## config.mk

```make
export PLATFORM = asap7
export DESIGN_NAME = mult_div_ctrl
export DESIGN_NICKNAME = d
export VERILOG_FILES = /design/src/rtl/mult_div_pkg.sv /design/src/rtl/mult_div_step.sv /design/src/rtl/mult_div_ctrl.sv
export SDC_FILE = /design/constraint.sdc
export NUM_CORES = 1
export LEC_CHECK = 0
export ABC_AREA = 1
export BUFFER_PORTS_ARGS = -buffer_cell BUFx4_ASAP7_75t_R
export CAP_MARGIN = 15
export CORE_UTILIZATION = 42
export CORNER = BC
export DETAILED_ROUTE_END_ITERATION = 16
export SLEW_MARGIN = 5
export SYNTH_ARGS = -nofsm -noshare
export SYNTH_HDL_FRONTEND = slang
export SYNTH_SLANG_ARGS = --single-unit
```

## constraint.sdc

```tcl
# times in ps, capacitances in fF
create_clock -name clock -period 340 [get_ports clock]
set_clock_uncertainty 5 [all_clocks]
set_input_delay 34 -clock clock [delete_from_list [all_inputs] [get_ports clock]]
set_output_delay 34 -clock clock [all_outputs]
set_load 1 [all_outputs]
```

## src/rtl/mult_div_pkg.sv

```systemverilog
// rtl/mult_div_pkg.sv - shared types and constants for the MULT/DIV/DIVM sequencer
package mult_div_pkg;

    localparam int DEFAULT_WIDTH = 32;
    localparam int CNT_W         = $clog2(DEFAULT_WIDTH + 1);

    localparam logic [1:0] OP_NONE = 2'b00;
    localparam logic [1:0] OP_MULT = 2'b01;
    localparam logic [1:0] OP_DIV  = 2'b10;
    localparam logic [1:0] OP_DIVM = 2'b11;

    typedef enum logic [2:0] {
        ST_IDLE,
        ST_MULT,
        ST_DIV,
        ST_FIX,
        ST_DONE
    } state_e;

    function automatic int cnt_width(input int w);
        return $clog2(w + 1);
    endfunction

endpackage

```

## src/rtl/mult_div_step.sv

```systemverilog
// rtl/mult_div_step.sv - one combinational iteration: shift-add multiply or restoring divide
module mult_div_step
    import mult_div_pkg::*;
#(
    parameter int WIDTH = DEFAULT_WIDTH
) (
    input  logic             is_div_i,
    input  logic [WIDTH-1:0] hi_i,
    input  logic [WIDTH-1:0] lo_i,
    input  logic [WIDTH-1:0] b_i,
    output logic [WIDTH-1:0] hi_o,
    output logic [WIDTH-1:0] lo_o
);

    logic [WIDTH:0]   sum;
    logic [WIDTH:0]   shifted;
    logic [WIDTH-1:0] diff;
    logic             ge;

    always_comb begin
        sum     = {1'b0, hi_i} + (lo_i[0] ? {1'b0, b_i} : '0);
        shifted = {hi_i, lo_i[WIDTH-1]};
        // Magnitude compare rather than the borrow bit so a zero divisor
        // still yields an all-ones quotient.
        ge      = (shifted >= {1'b0, b_i});
        diff    = shifted[WIDTH-1:0] - b_i;
        hi_o    = sum[WIDTH:1];
        lo_o    = {sum[0], lo_i[WIDTH-1:1]};
        if (is_div_i) begin
            if (ge) begin
                hi_o = diff;
                lo_o = {lo_i[WIDTH-2:0], 1'b1};
            end else begin
                hi_o = shifted[WIDTH-1:0];
                lo_o = {lo_i[WIDTH-2:0], 1'b0};
            end
        end
    end

endmodule

```

## src/rtl/mult_div_ctrl.sv

```systemverilog
// rtl/mult_div_ctrl.sv - MULT/DIV/DIVM sequencer owning HI/LO; DIV_ZERO_TRAP_EN enables the divide-by-zero trap
module mult_div_ctrl
    import mult_div_pkg::*;
#(
    parameter int WIDTH = DEFAULT_WIDTH
) (
    input  logic             clock,
    input  logic             reset,
    input  logic             start_i,
    input  logic [1:0]       op_i,
    input  logic [WIDTH-1:0] a_i,
    input  logic [WIDTH-1:0] b_i,
    output logic             busy_o,
    output logic             done_o,
    output logic             div_zero_o,
    output logic [WIDTH-1:0] hi_o,
    output logic [WIDTH-1:0] lo_o,
    output logic             hi_we_o,
    output logic             lo_we_o
);

    localparam int             CW   = cnt_width(WIDTH);
    localparam logic [CW-1:0]  LAST = CW'(WIDTH - 1);

    state_e           state_q;
    logic [CW-1:0]    cnt_q;
    logic [WIDTH-1:0] b_mag_q;
    logic [WIDTH-1:0] acc_hi_q;
    logic [WIDTH-1:0] acc_lo_q;
    logic             neg_res_q;
    logic             neg_a_q;
    logic             is_div_q;
    logic             busy_q;
    logic             done_q;
    logic             dz_q;
    logic             we_q;
    logic [WIDTH-1:0] hi_q;
    logic [WIDTH-1:0] lo_q;

    logic [WIDTH-1:0]   a_mag_d;
    logic [WIDTH-1:0]   b_mag_d;
    logic               is_div_op;
    logic               accept;
    logic [WIDTH-1:0]   step_hi;
    logic [WIDTH-1:0]   step_lo;
    logic [2*WIDTH-1:0] prod;
    logic [2*WIDTH-1:0] prod_fix_d;
    logic [WIDTH-1:0]   quo_fix_d;
    logic [WIDTH-1:0]   rem_fix_d;

    // -2^(WIDTH-1) negates to itself, which read as unsigned is the right magnitude.
    assign a_mag_d   = a_i[WIDTH-1] ? -a_i : a_i;
    assign b_mag_d   = b_i[WIDTH-1] ? -b_i : b_i;
    assign is_div_op = (op_i == OP_DIV) || (op_i == OP_DIVM);
    // busy_q is still high during the done cycle, which holds off back-to-back starts.
    assign accept    = (state_q == ST_IDLE) && !busy_q && start_i && (op_i != OP_NONE);

    assign prod       = {acc_hi_q, acc_lo_q};
    assign prod_fix_d = neg_res_q ? -prod : prod;
    assign quo_fix_d  = neg_res_q ? -acc_lo_q : acc_lo_q;
    assign rem_fix_d  = neg_a_q ? -acc_hi_q : acc_hi_q;

    mult_div_step #(
        .WIDTH(WIDTH)
    ) u_step (
        .is_div_i (is_div_q),
        .hi_i     (acc_hi_q),
        .lo_i     (acc_lo_q),
        .b_i      (b_mag_q),
        .hi_o     (step_hi),
        .lo_o     (step_lo)
    );

    always_ff @(posedge clock or negedge reset) begin
        if (!reset) begin
            state_q   <= ST_IDLE;
            cnt_q     <= '0;
            b_mag_q   <= '0;
            acc_hi_q  <= '0;
            acc_lo_q  <= '0;
            neg_res_q <= 1'b0;
            neg_a_q   <= 1'b0;
            is_div_q  <= 1'b0;
            busy_q    <= 1'b0;
            done_q    <= 1'b0;
            dz_q      <= 1'b0;
            we_q      <= 1'b0;
            hi_q      <= '0;
            lo_q      <= '0;
        end else begin
            done_q <= 1'b0;
            dz_q   <= 1'b0;
            we_q   <= 1'b0;
            case (state_q)
                ST_IDLE: begin
                    busy_q <= 1'b0;
                    if (accept) begin
                        busy_q    <= 1'b1;
                        cnt_q     <= '0;
                        b_mag_q   <= b_mag_d;
                        acc_hi_q  <= '0;
                        acc_lo_q  <= a_mag_d;
                        neg_res_q <= a_i[WIDTH-1] ^ b_i[WIDTH-1];
                        neg_a_q   <= a_i[WIDTH-1];
                        is_div_q  <= is_div_op;
                        if (is_div_op) begin
`ifdef DIV_ZERO_TRAP_EN
                            if (b_i == '0)
                                state_q <= ST_DONE;
                            else
`endif
                                state_q <= ST_DIV;
                        end else begin
                            state_q <= ST_MULT;
                        end
                    end
                end
                ST_MULT, ST_DIV: begin
                    acc_hi_q <= step_hi;
                    acc_lo_q <= step_lo;
                    cnt_q    <= cnt_q + 1'b1;
                    if (cnt_q == LAST)
                        state_q <= ST_FIX;
                end
                ST_FIX: begin
                    if (is_div_q) begin
                        acc_hi_q <= rem_fix_d;
                        acc_lo_q <= quo_fix_d;
                    end else begin
                        {acc_hi_q, acc_lo_q} <= prod_fix_d;
                    end
                    state_q <= ST_DONE;
                end
                ST_DONE: begin
                    done_q  <= 1'b1;
                    cnt_q   <= '0;
                    state_q <= ST_IDLE;
`ifdef DIV_ZERO_TRAP_EN
                    if (is_div_q && (b_mag_q == '0))
                        dz_q <= 1'b1;
                    else
`endif
                    begin
                        we_q <= 1'b1;
                        hi_q <= acc_hi_q;
                        lo_q <= acc_lo_q;
                    end
                end
                default: state_q <= ST_IDLE;
            endcase
        end
    end

    assign busy_o     = busy_q;
    assign done_o     = done_q;
    assign div_zero_o = dz_q;
    assign hi_o       = hi_q;
    assign lo_o       = lo_q;
    assign hi_we_o    = we_q;
    assign lo_we_o    = we_q;

endmodule

```

# == After elaboration in Yosys (flattened, before gate mapping) ==
# Cells that the tools add are included.
# classes
magnitude_cmp,1
n_eq_ne,12
addsub,8
n_mux,24
n_reduce_logical,15
n_bitwise,1
# op_table
cell,count
$mux W32,12
$pmux W32 S3,2
$neg A32 Y32,4
$mux W64,1
$neg A64 Y64,1
$add A32 B33 Y33,1
$ge A33 B32 Y1,1
$sub A32 B32 Y32,1
$pmux W6 S3,1
$pmux W3 S3,1
$add A6 B1 Y6 const B,1
$eq A3 B2 Y1 const B,2
$eq A6 B5 Y1 const B,1
$mux W3,2
$mux W6,1
$ne A2 B2 Y1 const B,3
$ne A3 B3 Y1 const B,2
$reduce_and A2 Y1,3
$reduce_bool A3 Y1,2
$eq A2 B2 Y1 const B,2
$reduce_and A4 Y1,1
$eq A3 B1 Y1 const B,1
$eq A3 B3 Y1 const B,1
$logic_and A1 B1 Y1,3
9 further kinds,11
# totals
out_inout_bits,69
ff_bits,174
inputBits,69

# == Longest topological paths before layout ==
# logic_depth
word_depth,6
mapped_depth,16

# == By module ==
# A second synthesis with hierarchy kept.
# hier_totals
cells_unflattened,2910
area_unflattened_um2,321.241
# modules_own_cells
module,n_inst,cells_each,area_per_inst_um2,seq_area_each_um2
mult_div_ctrl,1,1655,199.863,65.960
mult_div_step,1,1255,121.378,0.000

# == Least setup slack after synthesis ==
# No wires, ideal clock.
# synth_path
path_type,register to register
startpoint,reg acc_lo_q[0]
endpoint,reg acc_hi_q[19]
synth_period_minus_slack_ps,298.9
setup_slack_ps,41.1
stages_incl_launch_ff,15
setup_time_ps,15.1
t_arrival_ps,278.8
n_path_buf,2
required_time_ps,319.9
path_cell_list,DFFASRHQNx1 BUFx6f BUFx3 NOR2x1 NAND2x1 FAx1 AOI211x1 NOR2x1 NAND3x1 AOI21x1 AOI21x1 AND2x2 NOR2x1 OAI21x1 AOI21x1
# synth_between
elab_chain_len,4
word_cells_on_any_way,7
cone_classes,add/sub (2); mux (5)
# synth_rtl
item,line_no,rtl
start: declaration,mult_div_ctrl.sv:29,logic [WIDTH-1:0] acc_lo_q;
start signal: assignment,mult_div_ctrl.sv:102,acc_lo_q <= a_mag_d;
start signal: assignment,mult_div_ctrl.sv:120,acc_lo_q <= step_lo;
start signal: assignment,mult_div_ctrl.sv:128,acc_lo_q <= quo_fix_d;
$neg A64 Y64 or $mux W32 (tied branches),"mult_div_ctrl.sv:59, mult_div_step.sv:21",
$mux W64 or $add A32 B33 Y33 (tied branches),"mult_div_ctrl.sv:59, mult_div_step.sv:21",
$mux W32 (on tied branches),"mult_div_ctrl.sv:126, mult_div_step.sv:29",
$pmux W32 S3 (*),mult_div_ctrl.sv:94,case (state_q)
end signal: assignment,mult_div_ctrl.sv:119,acc_hi_q <= step_hi;
end signal: assignment,mult_div_ctrl.sv:127,acc_hi_q <= rem_fix_d;
end signal: assignment,mult_div_ctrl.sv:130,"{acc_hi_q, acc_lo_q} <= prod_fix_d;"
end: declaration,mult_div_ctrl.sv:28,logic [WIDTH-1:0] acc_hi_q;
# Every way passes the cells marked *; elsewhere a longest branch is shown, timed or not. The select of a mux whose other input is x is not followed.
# A chain may end at the register's enable or synchronous reset.

# == Worst setup path after layout ==
# layout_path
startpoint,reg acc_hi_q[14]
endpoint,reg acc_hi_q[7]
# layout_between
elab_chain_len,4
# layout_rtl
item,line_no,rtl
$ge A33 B32 Y1,mult_div_step.sv:25,"ge = (shifted >= {1'b0, b_i});"
$mux W32,mult_div_step.sv:30,if (ge) begin
$mux W32,mult_div_step.sv:29,if (is_div_i) begin
$pmux W32 S3,mult_div_ctrl.sv:94,
# Every way passes these cells.

==> impl_metrics.py <==
metrics = {
    "sta": {
        "timing.final.crit_period_ps": 333,
        "tightest_slew_ps": 158,
        "rsz0062_at_grt": "false",
        "whs_ps": -1.40,
        "drv_slew": 0,
        "hold_viol": 1,
        "fin_tns_setup_ps": 0,
        "relSlewSlack_pct": 50.7,
        "setup_viol": 0,
        "period_share_pct": 97.8,
        "max_freq_ghz": 3.01,
    },
    "worst_setup_path": {
        "r2r-start": "acc_hi_q[14]",
        "rr_endpoint": "acc_hi_q[7]",
        "critPathLaunchType": "register",
        "crit_chain": "BUFx3 > INVx2 > NAND2x1 > AOI21x1 > INVx1 > OAI21x1 > AOI21x1 > OAI21x1 > OAI21x1 > NAND2x2 > INVx5 > NAND2x1 > NOR2x1 > OAI21x1 > AOI21x1",
        "crit_required_ps": 387,
        "cp.arrival_ps": 379,
        "crit_path_end_kind": "register",
        "critical_path.max_stage_delay_ps": 48,
        "path_common_cell": "OAI21x1",
        "critPathKind": "reg2reg",
        "worst_path_max_delay_cell": "DFFASRHQNx1",
        "path_max_fanout": 15,
        "worst_r2r_path_depth": 15,
        "rrSetupSlack_ps": 7,
    },
    "yosys": {
        "ys_async_sr_fraction_pct": 100,
        "syn_area_um2": 291,
        "yosys_most_used_dff": "DFFASRHQNx1",
        "synthCells": 2603,
        "postSynthAreaPerCell_um2": 0.112,
        "synth_cell_types": 47,
        "ys_seq_area_share_pct": 22.7,
        "ys_ff_latch": 174,
        "ys_warn_count": 1,
    },
    "placement": {
        "routabilityCongestion": 0.668,
        "portBuffers": 136,
        "dp_hpwl_mm": 6.58,
    },
    "floorplanning": {
        "num_io_pins": 138,
        "start_util_pct": 42.3,
        "die_w_um": 28.3,
        "row_count": 97,
        "die_h_um": 28.3,
        "core_um2": 689,
        "dieArea_um2": 802,
    },
    "finish": {
        "nets": 3076,
        "synthToLayoutAreaGrowth_pct": 15.4,
        "n_antenna_cell": 0,
        "final_common_cell": "INVx1",
        "mostFrequentLayoutCells": "401 x INVx1, 349 x NOR2x1, 304 x NAND2x1",
        "drive_gt1_share_pct": 24.6,
    },
    "clocking": {
        "htree_num_levels": 4,
        "path_clk_slew_ps": 19,
        "cts_tree": "built",
        "cts.sinks": 174,
        "cts_root_buf": "BUFx8",
        "cts_inserted_buffers": 17,
        "clk_latency_ps": 77,
        "clock_tree.buffer_depth": 2,
    },
    "job": {
        "max_cap_viol_count": 0,
    },
    "routing": {
        "finalWirelength_mm": 8.23,
        "drc": 0,
        "vias_per_cell": 7.31,
        "dr_wl_m3_mm": 4.33,
        "wl_m4_um": 703,
        "wl_per_cell_um": 2.52,
        "drtPass1Iterations": 4,
        "wl_m2_mm": 2.99,
        "highest_layer": "M5",
        "drt_iter0_markers": 436,
        "ant_nets": 0,
        "vias": 23900,
    },
    "outcome": {
        "violations": "hold timing",
        "status": "finished with violations",
    },
    "global_routing": {
        "grt_pass1_vias": 21600,
        "grt_overflow": 0,
        "grt_pass1_wl_mm": 12.3,
        "grt_max_degree": 73,
        "grt_usage_pct": 12.4,
    },
    "min_path": {
        "hp-class": "in2async",
    },
}
## worst max-delay path: cells and delay by family, from the launching register on
kind | cells | cell delay (ps)
AOI/OAI and AO/OA | 7 | 96
buffers and inverters | 4 | 68
DFF | 1 | 48
and+or+nand+nor | 4 | 79
## cells by family (layout without fill, tap and decap cells)
kind of cell,Yosys count,after routing,synth area share (%)
simple gates,970,970,30.9
compound gates,758,758,28.2
buf+inv,552,794,10.0
flops,174,174,22.7
xor+xnor,144,144,7.94
fa+ha+maj,3,3,0.185
other cells,2,175,0.0300
## layer usage
layer  up-vias  GRT usage (%)
M1        8966              -
M2       13400           27.6
M3        1351           27.1
M4         153           2.54
M5           0           2.40
M6           0              0
M7           -              0
## sequential cells by signal, summed over array words and instances (netlist names)
register,cells
acc_hi_q,32
acc_lo_q,32
b_mag_q,32
hi_o,32
lo_o,32
cnt_q,6
state_q,3
busy_o,1
hi_we_o,1
is_div_q,1
neg_a_q,1
neg_res_q,1
## per-stage QoR
stage | setup WS (ps) | area (um^2) | cells | utilization (%) | hold slack (ps)
floorplan | 41.1 | 299 | 2776 | - | 12.1
global route | 0.308 | 336 | 3261 | 48.8 | 0.407
detailed placement | 0.254 | 320 | 3132 | 46.4 | 35.2
global placement | 4.54 | 320 | 3132 | 46.4 | 34.3
finish | 7.33 | 336 | 3261 | 48.8 | -1.40
CTS | 7.70 | 334 | 3233 | 48.4 | 0.0229
## layout make-up
cell class | count | area (um^2)
inverter | 419 | 18.6
sequential | 174 | 66.0
fill | 3852 | 353
tie | 175 | 7.65
multi-input combinational | 1875 | 196
clock buffer | 17 | 5.31
tap | 243 | 7.09
timing repair buffer | 343 | 31.6
clock inverter | 15 | 3.66
## worst max path at each step
stage,from,end,slack (ps),cells after the start
final,acc_hi_q[14],acc_hi_q[7],7,15
after global routing,acc_hi_q[14],acc_hi_q[1],0.3,16
after CTS,acc_lo_q[0],acc_hi_q[19],8,13
after detailed placement,acc_lo_q[0],acc_hi_q[29],0.3,11
after global placement,acc_lo_q[0],acc_hi_q[15],5,13
after floorplan,acc_lo_q[0],acc_hi_q[19],41,14
## synth_stat cells (5+ instances only)
| cell type | number | share of area, % |
|---|---|---|
| XNOR2x2 | 39 | 2.1 |
| NAND3x1 | 29 | 1.6 |
| AOI21x1 | 213 | 8.5 |
| XOR2x2 | 103 | 5.7 |
| AO32x1 | 5 | 0.20 |
| OR3x1 | 18 | 0.54 |
| AO21x1 | 210 | 6.3 |
| BUFx2 | 99 | 2.5 |
| NOR2x1 | 349 | 10 |
| NAND2x2 | 7 | 0.35 |
| AND3x1 | 133 | 4.0 |
| DFFASRHQNx1 | 174 | 23 |
| OA211x2 | 28 | 1.1 |
| OAI21x1 | 193 | 7.7 |
| NOR2x2 | 6 | 0.30 |
| OR4x1 | 5 | 0.18 |
| NAND2x1 | 304 | 9.1 |
| BUFx3 | 26 | 0.78 |
| INVx1 | 404 | 6.1 |
| AOI22x1 | 14 | 0.70 |
| INVx2 | 14 | 0.28 |
| NOR3x1 | 18 | 0.99 |
| OA21x2 | 80 | 2.8 |
| OR2x2 | 6 | 0.18 |
| AND4x1 | 13 | 0.46 |
| AND2x2 | 73 | 2.2 |
## timing repair
action	in CTS	in global routing
endpoints found under the hold margin	88	36
resized for setup	0	1
hold buffers	67	23
setup endpoints to repair	7	8
pin swaps	1	0
setup buffers	2	5
Power is not shown: default switching activity piles up to over one toggle a cycle in this logic, so the estimate is an artifact.
